`config.mk`:
```
export PLATFORM = asap7
export DESIGN_NAME = instruction_fetch_unit
export DESIGN_NICKNAME = d
export VERILOG_FILES = /design/src/rtl/instruction_fetch_unit.sv
export SDC_FILE = /design/constraint.sdc
export NUM_CORES = 1
export LEC_CHECK = 0
export BUFFER_PORTS_ARGS = -buffer_cell BUFx2_ASAP7_75t_R
export CAP_MARGIN = 25
export CORE_UTILIZATION = 60
export CORNER = WC
export CTS_BUF_LIST = BUFx16f_ASAP7_75t_R
export CTS_CLUSTER_DIAMETER = 5
export DETAILED_ROUTE_END_ITERATION = 8
export GPL_TIMING_DRIVEN = 0
export PLACE_DENSITY = 0.8
export SLEW_MARGIN = 30
export SYNTH_ARGS = -nofsm -noshare
export SYNTH_HDL_FRONTEND = slang
export SYNTH_SLANG_ARGS = --single-unit
```
`constraint.sdc`:
```
# times in ps, capacitances in fF
create_clock -name clk -period 835 [get_ports clk]
set_clock_uncertainty 5 [all_clocks]
set_input_delay 167 -clock clk [delete_from_list [all_inputs] [get_ports clk]]
set_output_delay 167 -clock clk [all_outputs]
set_load 1 [all_outputs]
```
`src/rtl/instruction_fetch_unit.sv`:
```
// IF-stage fetch unit: local instruction store, architectural PC and a FETCH/IMM FSM
// that merges two-word LDM instructions (opcode + immediate) into one output beat.
`timescale 1ns/1ps
module instruction_fetch_unit #(
  parameter int                WORD_W   = 16,
  parameter int                PC_W     = 32,
  parameter int                ADDR_W   = 5,
  parameter int                OPC_W    = 5,
  parameter logic [OPC_W-1:0]  LDM_OPC  = 5'h1F,
  parameter logic [PC_W-1:0]   RESET_PC = '0
) (
  input  logic              clk,
  input  logic              rst,
  input  logic              stall,
  input  logic              redirect_valid,
  input  logic [PC_W-1:0]   redirect_pc,
  input  logic              prog_we,
  input  logic [ADDR_W-1:0] prog_addr,
  input  logic [WORD_W-1:0] prog_data,
  output logic              instr_valid,
  output logic [WORD_W-1:0] instruction,
  output logic [WORD_W-1:0] immediate,
  output logic              has_imm,
  output logic [PC_W-1:0]   instr_pc,
  output logic [PC_W-1:0]   pc
);

  localparam int DEPTH = 1 << ADDR_W;

  typedef enum logic {
    FETCH = 1'b0,
    IMM   = 1'b1
  } state_t;

  logic [WORD_W-1:0] mem [DEPTH];

  state_t            state, state_next;
  logic [WORD_W-1:0] hold_word, hold_word_next;
  logic [PC_W-1:0]   hold_pc, hold_pc_next;
  logic [PC_W-1:0]   pc_next;
  logic              instr_valid_next;
  logic [WORD_W-1:0] instruction_next;
  logic [WORD_W-1:0] immediate_next;
  logic              has_imm_next;
  logic [PC_W-1:0]   instr_pc_next;

  logic [WORD_W-1:0] read_word;
  logic              read_is_ldm;

  // Asynchronous read feeding registered outputs gives read-before-write on a same-address load.
  assign read_word   = mem[pc[ADDR_W-1:0]];
  assign read_is_ldm = (read_word[WORD_W-1 -: OPC_W] == LDM_OPC);

  always_ff @(posedge clk) begin
    if (prog_we) begin
      mem[prog_addr] <= prog_data;
    end
  end

  always_comb begin
    state_next       = state;
    hold_word_next   = hold_word;
    hold_pc_next     = hold_pc;
    pc_next          = pc;
    instr_valid_next = instr_valid;
    instruction_next = instruction;
    immediate_next   = immediate;
    has_imm_next     = has_imm;
    instr_pc_next    = instr_pc;

    if (redirect_valid) begin
      // A redirect wins over stall and throws away any half-assembled LDM.
      pc_next          = redirect_pc;
      state_next       = FETCH;
      instr_valid_next = 1'b0;
      has_imm_next     = 1'b0;
      hold_word_next   = '0;
      hold_pc_next     = '0;
    end else if (!stall) begin
      unique case (state)
        FETCH: begin
          pc_next = pc + PC_W'(1);
          if (read_is_ldm) begin
            hold_word_next   = read_word;
            hold_pc_next     = pc;
            instr_valid_next = 1'b0;
            state_next       = IMM;
          end else begin
            instruction_next = read_word;
            immediate_next   = '0;
            has_imm_next     = 1'b0;
            instr_pc_next    = pc;
            instr_valid_next = 1'b1;
          end
        end
        IMM: begin
          instruction_next = hold_word;
          immediate_next   = read_word;
          has_imm_next     = 1'b1;
          instr_pc_next    = hold_pc;
          instr_valid_next = 1'b1;
          pc_next          = pc + PC_W'(1);
          state_next       = FETCH;
        end
        default: state_next = FETCH;
      endcase
    end
  end

  always_ff @(posedge clk) begin
    if (rst) begin
      state       <= FETCH;
      pc          <= RESET_PC;
      hold_word   <= '0;
      hold_pc     <= '0;
      instr_valid <= 1'b0;
      instruction <= '0;
      immediate   <= '0;
      has_imm     <= 1'b0;
      instr_pc    <= '0;
    end else begin
      state       <= state_next;
      pc          <= pc_next;
      hold_word   <= hold_word_next;
      hold_pc     <= hold_pc_next;
      instr_valid <= instr_valid_next;
      instruction <= instruction_next;
      immediate   <= immediate_next;
      has_imm     <= has_imm_next;
      instr_pc    <= instr_pc_next;
    end
  end

endmodule
```
==> results.sh, run 1 <==
export IMPL_worstSetupPathType="reg2reg"
export IMPL_drt_iter0_drc=877
export IMPL_seq_area_frac_synth_pct=41.0
export IMPL_cp_slowest_cell="OR4x1"
export IMPL_cts_num_sinks=664
export IMPL_synth_area_per_cell_um2=0.124
export IMPL_cts_buffers=91
export IMPL_slew_headroom_pct=46.8
export IMPL_yosysTopAreaCell="DFFHQNx1"
export IMPL_startpoint_type="flop"
export IMPL_layout_common_cells="DFFHQNx1, AO21x1, NOR2x1"
export IMPL_grt_pass1_wl_mm=17.8
export IMPL_min_from="mem[2][14]$_DFFE_PP_"
export IMPL_fp_dieH_um=30.0
export IMPL_min_period_over_period_pct=98.6
export IMPL_async_reset_ff_share_pct=0
export IMPL_area_growth_pct=13.1
export IMPL_fp_dieArea_um2=903
export IMPL_ys_top_cells_by_area="DFFHQNx1, AO21x1, NOR2x1"
export IMPL_setup_viol=0
export IMPL_diodes=0
export IMPL_rsz0062_at_grt="false"
export IMPL_initial_core_util_pct=60.7
export IMPL_worstHoldPathCells=1
export IMPL_max_cap_violations=0
export IMPL_worstPathArrival_ps=911
export IMPL_synth_top_area_share_pct=41.0
export IMPL_final_common_cell="DFFHQNx1"
export IMPL_netlist_instances=3791
export IMPL_yosysWarnings=1
export IMPL_vias=35119
export IMPL_period_minus_slack_ps=823
export IMPL_synth_cell_type_count=35
export IMPL_cts_tree="done"
export IMPL_ff2ff_path_depth=12
export IMPL_hpwl_mm=9.01
export IMPL_hold_viol=0
export IMPL_drive_gt1_share_pct=32.7
export IMPL_ir_drop_uv=2900
export IMPL_h_tree_depth=3
export IMPL_synth_seq_cells=664
export IMPL_synthAdderAreaFrac_pct=0
export IMPL_final_max_slew_violation_count=0
export IMPL_clock_path_buffers=3
export IMPL_hold_path_class="reg2reg"
export IMPL_clk_pin_slew_ps=15
export IMPL_totalWireLength_mm=12.2
export IMPL_synth_comb_area_leader="compound AO/OA/AOI/OAI gates"
export IMPL_synth_nets=3849
export IMPL_worst_path_max_fanout=10
export IMPL_routedWlPerCell_um=2.80
export IMPL_rrSetupSlack_ps=12
export IMPL_synth_xor_area_share_pct=0.408
export IMPL_crit_path_end_kind="flop"
export IMPL_p_leak_nw=6500
export IMPL_coreArea_um2=778
export IMPL_r2r_end="instr_pc[31]$_SDFFE_PP0P_"
export IMPL_dieWidth_um=30.0
export IMPL_nets=4095
export IMPL_track_usage_pct=15.9
export IMPL_firstDrtPassIters=4
export IMPL_tns_ps=0
export IMPL_gp_congestion=0.676
export IMPL_io_buffers=153
export IMPL_slowest_delay_ps=102
export IMPL_clk_latency_ps=126
export IMPL_finalPower_w=0.00278
export IMPL_remaining_drc_errors=0
export IMPL_crit_chain="BUFx4f -> INVx2 -> AND2x2 -> BUFx2 -> AO33x2 -> OA21x2 -> OR4x1 -> NAND2x2 -> BUFx3 -> BUFx2 -> OA211x2 -> OA21x2"
export IMPL_root_buffer="BUFx16f"
export IMPL_synth_simple_gate_area_share_pct=23.9
export IMPL_synth_area_um2=472
export IMPL_post_cts_setup_buffer_count=0
export IMPL_grt_overflow=0
export IMPL_holdBufCountCts=0
export IMPL_rows=103
export IMPL_synth_compound_area_share_pct=24.1
export IMPL_post_cts_resize_count=0
export IMPL_powerDensity_nw_per_um2=5210
export IMPL_crit_required_ps=923
export IMPL_grt_pass1_vias=30954
export IMPL_ios=156
export IMPL_fmax_mhz=1210
export IMPL_detail_route_antenna_nets=0
export IMPL_viasPerCell=8.03
export IMPL_worstMarginPinSlew_ps=170
export IMPL_synth_main_ff_cell="DFFHQNx1"
export IMPL_run_status="complete, no violations"
export IMPL_hold_end="mem[2][14]$_DFFE_PP_"
export IMPL_grt_max_degree=17
[cells in the mapped netlist, types with 3 or more instances]
library cell / instances
OR3x1: 125
AOI221x1: 4
INVx1: 396
AOI211x1: 5
NOR2x1: 514
NAND2x1: 349
BUFx2: 335
OA211x2: 350
OA21x2: 86
DFFHQNx1: 664
OR2x2: 23
BUFx3: 24
AO33x2: 34
BUFx6f: 7
AOI21x1: 3
XNOR2x2: 12
OA31x2: 31
OR4x1: 64
AND3x1: 27
AND4x1: 16
AO21x1: 548
BUFx12f: 14
NOR3x1: 31
BUFx4f: 11
AND2x2: 91
OAI21x1: 16
[cell type report]
class | count | area, µm²
inverter | 399 | 17.5
clock buffer | 108 | 34.6
tap | 258 | 7.52
fill | 4004 | 244
multi-input combinational | 2337 | 228
sequential | 664 | 194
clock inverter | 64 | 8.49
buffer | 391 | 32.5
timing repair buffer | 153 | 11.2
[sequential cells by signal, indices dropped and copies added (netlist names), named ones only]
name	cells
state	1
mem	512
pc	32
has_imm	1
hold_word	16
instr_valid	1
instruction	16
hold_pc	32
immediate	16
instr_pc	32
[worst max path at each step]
stage          depth (start not counted)                         to  slack (ps)  start
6_report                              12  instr_pc[31]$_SDFFE_PP0P_          12   flop
4_1_cts                               12  instr_pc[31]$_SDFFE_PP0P_          19   flop
3_5_place_dp                          12  instr_pc[31]$_SDFFE_PP0P_          29   flop
2_1_floorplan                         13  instr_pc[31]$_SDFFE_PP0P_         191   flop
5_1_grt                               12  instr_pc[31]$_SDFFE_PP0P_         0.9   flop
3_3_place_gp                          12  instr_pc[31]$_SDFFE_PP0P_          31   flop
[critical path, delay by kind of cell, from the launching register on]
family / cells / cell delay [ps]
buffers and inverters: 5 / 262
and+or+nand+nor: 3 / 227
DFF: 1 / 78
AOI/OAI and AO/OA: 4 / 202
[through the flow]
step / hold slack, ps / util (%) / setup slack [ps] / instance area [µm²] / cells
floorplan: 74.1 / - / 191 / 472 / 3791
global placement: 76.2 / 63.1 / 31.3 / 491 / 4202
detailed placement: 79.5 / 63.1 / 29.3 / 491 / 4202
CTS: 71.7 / 68.6 / 19.2 / 534 / 4374
global route: 74.6 / 68.6 / 0.895 / 534 / 4374
finish: 78.9 / 68.6 / 11.8 / 534 / 4374
[routing by layer]
metal  part of all wire (%)  wire (µm)  global-route usage, %  vias to the layer above
M7                     0.26         32                  0.359                        -
M6                     0.19         23                      0                        8
M5                      3.8        466                   4.25                       18
M4                       14       1740                   4.26                      340
M3                       48       5840                   32.4                     2702
M2                       34       4140                   36.4                    18968
M1                        -          -                      -                    13083
[power breakdown]
| group | switching, W | internal [W] | total, W | leakage [nW] |
|---|---|---|---|---|
| sequential | 0.000112 | 0.000987 | 0.00110 | 2040 |
| combinational | 0.000239 | 0.000306 | 0.000548 | 3590 |
| clock | 0.000404 | 0.000724 | 0.00113 | 872 |
[cells by family (layout without fill, tap and decap cells)]
family	after synthesis	in the layout
buf+inv	790	1115
xor+xnor	12	12
compound gates	1080	1080
flops	664	664
simple gates	1245	1245
No activity file was read; power rests on OpenSTA's default activity.
==> inputs of run 2 (changes only) <==
Settings changed: CTS_BUF_LIST BUFx16f_ASAP7_75t_R to not set.
==> results.sh, run 2 (synthesis results as in run 1) <==
export IMPL_largest_reg_flops=512
export IMPL_wl_m3_mm=5.78
export IMPL_cts_buffers=91
export IMPL_cts_tree="done"
export IMPL_clk_latency_ps=156
export IMPL_cts_num_sinks=664
export IMPL_worstSetupPathType="reg2reg"
export IMPL_worstHoldPathCells=3
export IMPL_layout_common_cells="DFFHQNx1, AO21x1, NOR2x1"
export IMPL_crit_required_ps=951
export IMPL_coreArea_um2=778
export IMPL_nets=4098
export IMPL_wl_m4_mm=1.79
export IMPL_fmax_mhz=1220
export IMPL_worst_path_max_fanout=10
export IMPL_initial_core_util_pct=60.7
export IMPL_fill_cells=3971
export IMPL_worstMarginPinSlew_ps=180
export IMPL_fp_dieArea_um2=903
export IMPL_largest_register="mem"
export IMPL_ios=156
export IMPL_root_buffer="BUFx8"
export IMPL_wl_m2_mm=4.11
export IMPL_tns_ps=0
export IMPL_min_from="redirect_pc[21]"
export IMPL_post_cts_resize_count=0
export IMPL_hold_end="pc[21]$_SDFFE_PP0P_"
export IMPL_drive_gt1_share_pct=32.8
export IMPL_post_dp_cell_area_um2=491
export IMPL_clk_pin_slew_ps=17
export IMPL_run_status="complete, no violations"
export IMPL_drt_iter0_drc=935
export IMPL_gp_congestion=0.676
export IMPL_setup_viol=0
export IMPL_top_layer="M7"
export IMPL_final_max_slew_violation_count=0
export IMPL_grt_pass1_vias=30917
export IMPL_grt_pass1_wl_mm=17.7
export IMPL_area_growth_pct=13.6
export IMPL_final_common_cell="DFFHQNx1"
export IMPL_holdWs_ps=48.6
export IMPL_p_leak_nw=6550
export IMPL_max_cap_violations=0
export IMPL_rrSetupSlack_ps=17
export IMPL_hold_path_class="in2reg"
export IMPL_firstDrtPassIters=6
export IMPL_dieWidth_um=30.0
export IMPL_routedWlPerCell_um=2.79
export IMPL_h_tree_depth=3
export IMPL_totalWireLength_mm=12.2
export IMPL_r2r_end="instr_pc[31]$_SDFFE_PP0P_"
export IMPL_grt_max_degree=17
export IMPL_remaining_drc_errors=0
export IMPL_hpwl_mm=9.01
export IMPL_fp_dieH_um=30.0
export IMPL_diodes=0
export IMPL_vias=35175
export IMPL_track_usage_pct=15.9
export IMPL_min_period_over_period_pct=98.0
export IMPL_detail_route_antenna_nets=0
export IMPL_startpoint_type="flop"
export IMPL_io_buffers=153
export IMPL_ff2ff_path_depth=13
export IMPL_ir_drop_uv=2750
export IMPL_rsz0062_at_grt="false"
export IMPL_powerDensity_nw_per_um2=5290
export IMPL_grt_overflow=0
export IMPL_hold_viol=0
export IMPL_viasPerCell=8.04
export IMPL_final_design_area_no_fill_um2=536
export IMPL_clock_path_buffers=3
export IMPL_worstPathArrival_ps=934
export IMPL_rows=103
export IMPL_slew_headroom_pct=43.6
export IMPL_period_minus_slack_ps=818
export IMPL_crit_path_end_kind="flop"
run 2: cell types whose count changed in the layout (fill, tap and decap cells not counted), sizes merged:
cell | before | now
BUF | 652 | 672
INV | 452 | 435
run 2: worst max path at each step:
stage          start                        end  slack, ps  cells after the start
3_3_place_gp    flop  instr_pc[31]$_SDFFE_PP0P_         31                     12
2_1_floorplan   flop  instr_pc[31]$_SDFFE_PP0P_        191                     13
3_5_place_dp    flop  instr_pc[31]$_SDFFE_PP0P_         29                     12
6_report        flop  instr_pc[31]$_SDFFE_PP0P_         17                     13
4_1_cts         flop  instr_pc[31]$_SDFFE_PP0P_         16                     12
5_1_grt         flop  instr_pc[31]$_SDFFE_PP0P_        0.2                     13
run 2: per-stage QoR:
stage | power, W | std cells | setup slack [ps] | util [%]
2_1_floorplan | 0.00157 | 3791 | 191 | -
3_3_place_gp | 0.00165 | 4202 | 31.3 | 63.1
3_5_place_dp | 0.00165 | 4202 | 29.3 | 63.1
4_1_cts | 0.00283 | 4374 | 16.2 | 68.9
5_1_grt | 0.00290 | 4377 | 0.187 | 68.9
6_report | 0.00284 | 4377 | 16.8 | 68.9
run 2: cell type report:
class	instances	area, µm²	area share [%]
inverter	399	17.5	3.27
buffer	391	32.5	6.06
tap	258	7.52	1.40
sequential	664	194	36.1
clock buffer	125	37.8	7.04
multi-input combinational	2337	228	42.6
timing repair buffer	156	11.4	2.13
clock inverter	47	7.52	1.40
run 2: repair_timing:
| action | 4_1_cts | 5_1_grt |
|---|---|---|
| endpoints found under the setup margin | 0 | 1 |
| hold buffers | 0 | 0 |
| setup buffers | 0 | 3 |
run 2: worst max-delay path: stages (launching register included):
cell      delay [ps]
DFFHQNx1          76
BUFx3             50
INVx2             36
BUFx2             65
OA211x2           73
OR3x1             47
AO33x2            65
AOI221x1          64
OR4x1             43
BUFx3             48
BUFx2             60
BUFx3             59
OA211x2           50
OA21x2            31
run 2: report_power, final:
part / leakage (nW) / total, W / internal [W] / switching, W
Combinational: 3590 / 0.000549 / 0.000306 / 0.000239
Sequential: 2040 / 0.00110 / 0.000986 / 0.000112
Clock: 921 / 0.00119 / 0.000790 / 0.000398
run 2: routing by layer:
metal | track usage, % | vias to the layer above
M5 | 4.39 | 21
M7 | 0.359 | -
M6 | 0 | 8
M4 | 4.31 | 355
M1 | - | 13089
M2 | 36.5 | 18832
M3 | 32.1 | 2870
==> inputs of run 3 (changes only) <==
Settings changed: ABC_AREA set to 1, ABC_CLOCK_PERIOD_IN_PS set to 835.
==> results.sh, run 3 <==
export IMPL_clk_latency_ps=150
export IMPL_r2r_end="hold_word[1]$_SDFFE_PP0P_"
export IMPL_layout_common_cells="DFFHQNx1, NAND2x1, AO21x1"
export IMPL_busiest_layer="M2"
export IMPL_synth_most_common_cell="DFFHQNx1"
export IMPL_critical_path_top_delay_family="buffers and inverters"
export IMPL_detail_route_antenna_nets=0
export IMPL_grt_pass1_wl_mm=18.9
export IMPL_grt_overflow=0
export IMPL_largest_reg_flops=512
export IMPL_grt_max_degree=16
export IMPL_area_growth_pct=13.0
export IMPL_diodes=0
export IMPL_synth_seq_cells=664
export IMPL_worstMarginPinSlew_ps=173
export IMPL_synth_nets=3985
export IMPL_ios=156
export IMPL_netlist_instances=3927
export IMPL_p_leak_nw=6800
export IMPL_grt_pass1_vias=31737
export IMPL_hold_end="pc[19]$_SDFFE_PP0P_"
export IMPL_h_tree_depth=3
export IMPL_power_frac_comb_pct=18.7
export IMPL_drive_gt1_share_pct=26.7
export IMPL_async_reset_ff_share_pct=0
export IMPL_rrSetupSlack_ps=146
export IMPL_crit_path_end_kind="flop"
export IMPL_path_buf_inv=6
export IMPL_m4_usage_pct=4.64
export IMPL_synth_top_area_share_pct=39.1
export IMPL_ff2ff_path_depth=13
export IMPL_p_sw_w=0.000721
export IMPL_vias=36449
export IMPL_worstPathArrival_ps=813
export IMPL_fp_dieArea_um2=945
export IMPL_slew_headroom_pct=46.0
export IMPL_holdBufCountCts=0
export IMPL_setup_viol=0
export IMPL_crit_chain="BUFx12f -> INVx5 -> BUFx2 -> BUFx2 -> BUFx2 -> AO21x1 -> AOI21x1 -> OAI21x1 -> AOI21x1 -> NOR2x1 -> INVx1 -> NAND3x1 -> AOI21x1"
export IMPL_seq_area_frac_synth_pct=39.1
export IMPL_powerDensity_nw_per_um2=4770
export IMPL_cts_num_sinks=664
export IMPL_track_usage_pct=16.4
export IMPL_totalWireLength_mm=13.0
export IMPL_io_buffers=150
export IMPL_final_max_slew_violation_count=0
export IMPL_hpwl_mm=9.48
export IMPL_firstDrtPassIters=4
export IMPL_p_int_w=0.00195
export IMPL_fin_cells=4509
export IMPL_fmax_mhz=1450
export IMPL_clk_pin_slew_ps=18
export IMPL_hold_viol=0
export IMPL_synth_common_cells="DFFHQNx1, NAND2x1, AO21x1"
export IMPL_finish_utilization_pct=68.3
export IMPL_rsz0062_at_grt="false"
export IMPL_tns_ps=0
export IMPL_holdWs_ps=45.7
export IMPL_worstHoldPathCells=3
export IMPL_dieWidth_um=30.7
export IMPL_crit_required_ps=959
export IMPL_placed_cells_incl_taps=4343
export IMPL_largest_register="mem"
export IMPL_post_dp_cell_area_um2=515
export IMPL_drt_iter0_drc=678
export IMPL_cts_tree="done"
export IMPL_synth_area_per_cell_um2=0.126
export IMPL_m2_usage_pct=38.5
export IMPL_root_buffer="BUFx8"
export IMPL_post_cts_resize_count=0
export IMPL_min_period_over_period_pct=82.5
export IMPL_rows=106
export IMPL_fp_dieH_um=30.7
export IMPL_synth_cell_type_count=34
export IMPL_post_cts_setup_buffer_count=0
export IMPL_nets=4228
export IMPL_ys_top_cells_by_area="DFFHQNx1, NAND2x1, AO21x1"
export IMPL_synth_area_um2=496
export IMPL_max_cap_violations=0
export IMPL_gp_congestion=0.655
export IMPL_yosysWarnings=1
export IMPL_switching_share_pct=27.0
export IMPL_run_status="complete, no violations"
export IMPL_ir_drop_uv=2200
export IMPL_remaining_drc_errors=0
export IMPL_initial_core_util_pct=60.4
export IMPL_startpoint_type="flop"
export IMPL_synth_main_ff_cell="DFFHQNx1"
export IMPL_slowest_delay_ps=90
export IMPL_worstSetupPathType="reg2reg"
export IMPL_coreArea_um2=821
export IMPL_final_common_cell="DFFHQNx1"
export IMPL_p_seq_share_pct=38.2
export IMPL_cts_buffers=91
export IMPL_clock_path_buffers=3
export IMPL_worst_path_max_fanout=10
export IMPL_yosysTopAreaCell="DFFHQNx1"
export IMPL_routedWlPerCell_um=2.89
export IMPL_period_minus_slack_ps=689
export IMPL_viasPerCell=8.08
export IMPL_cp_slowest_cell="BUFx2"
export IMPL_use_m3_pct=33.3
export IMPL_clockPowerShare_pct=43.1
export IMPL_min_from="redirect_pc[19]"
export IMPL_final_design_area_no_fill_um2=560
export IMPL_hold_path_class="in2reg"
==> run 3: cell count changes after synthesis, sizes merged, moves of 34 or more <==
cell   change
OR4       -60
OR3      -114
AO33      -34
NOR2     -182
AOI21    +330
INV       -91
BUF       -55
OA211    -348
OAI21    +215
AND2      -76
NAND3     +46
NAND2    +277
OA21     +333
==> run 3: worst max path at each step <==
| stage | to | slack, ps | depth (start not counted) |
|---|---|---|---|
| after floorplan | immediate[15]$_SDFFE_PP0P_ | 273 | 15 |
| after detailed placement | instruction[1]$_SDFFE_PP0P_ | 163 | 14 |
| after CTS | hold_word[1]$_SDFFE_PP0P_ | 153 | 14 |
| after global placement | instruction[1]$_SDFFE_PP0P_ | 169 | 14 |
| final | hold_word[1]$_SDFFE_PP0P_ | 146 | 13 |
| after global routing | hold_word[1]$_SDFFE_PP0P_ | 130 | 14 |
==> run 3: routing by layer <==
layer	up-vias	wire length, µm	share of wire (%)
M1	13371	-	-
M2	19877	4530	35
M3	2846	6270	48
M4	339	1860	14
M5	10	353	2.7
M6	6	1	0.0077
M7	-	16	0.12
==> run 3: power by group through the flow <==
stage | clock network [W] | logic [W] | registers (W)
2_1_floorplan | 0 | 0.000426 | 0.00103
3_3_place_gp | 0 | 0.000487 | 0.00104
3_5_place_dp | 0 | 0.000491 | 0.00104
4_1_cts | 0.00115 | 0.000494 | 0.00102
5_1_grt | 0.00118 | 0.000518 | 0.00103
6_report | 0.00115 | 0.000500 | 0.00102
==> run 3: layout make-up <==
cell class,count,area (µm²)
Multi-Input combinational cell,2619,259
Timing Repair Buffer,150,10.9
Clock inverter,43,9.33
Buffer,336,29.8
Fill cell,4257,260
Sequential cell,664,194
Tap cell,266,7.76
Clock buffer,123,36.4
Inverter,308,13.6
==> run 3: kinds of logic after synthesis <==
kind of cell | count (synthesis) | synth area share [%]
AOI/OAI and AO/OA | 1534 | 31.9
buffers and inverters | 644 | 8.76
and+or+nand+nor | 1082 | 20.2
xor gates and xnor gates | 3 | 0.0970
DFF | 664 | 39.1
==> run 3: worst reg2reg max path: stages (launching register included) <==
cell      delay (ps)
DFFHQNx1          89
BUFx12f           42
INVx5             18
BUFx2             72
BUFx2             92
BUFx2             84
AO21x1            52
AOI21x1           21
OAI21x1           33
AOI21x1           33
NOR2x1            46
INVx1             31
NAND3x1           34
AOI21x1           20
==> run 3: metrics by stage <==
stage,power (W),setup WS [ps]
2_1_floorplan,0.00145,273
3_3_place_gp,0.00152,169
3_5_place_dp,0.00153,163
4_1_cts,0.00267,153
5_1_grt,0.00273,130
6_report,0.00267,146
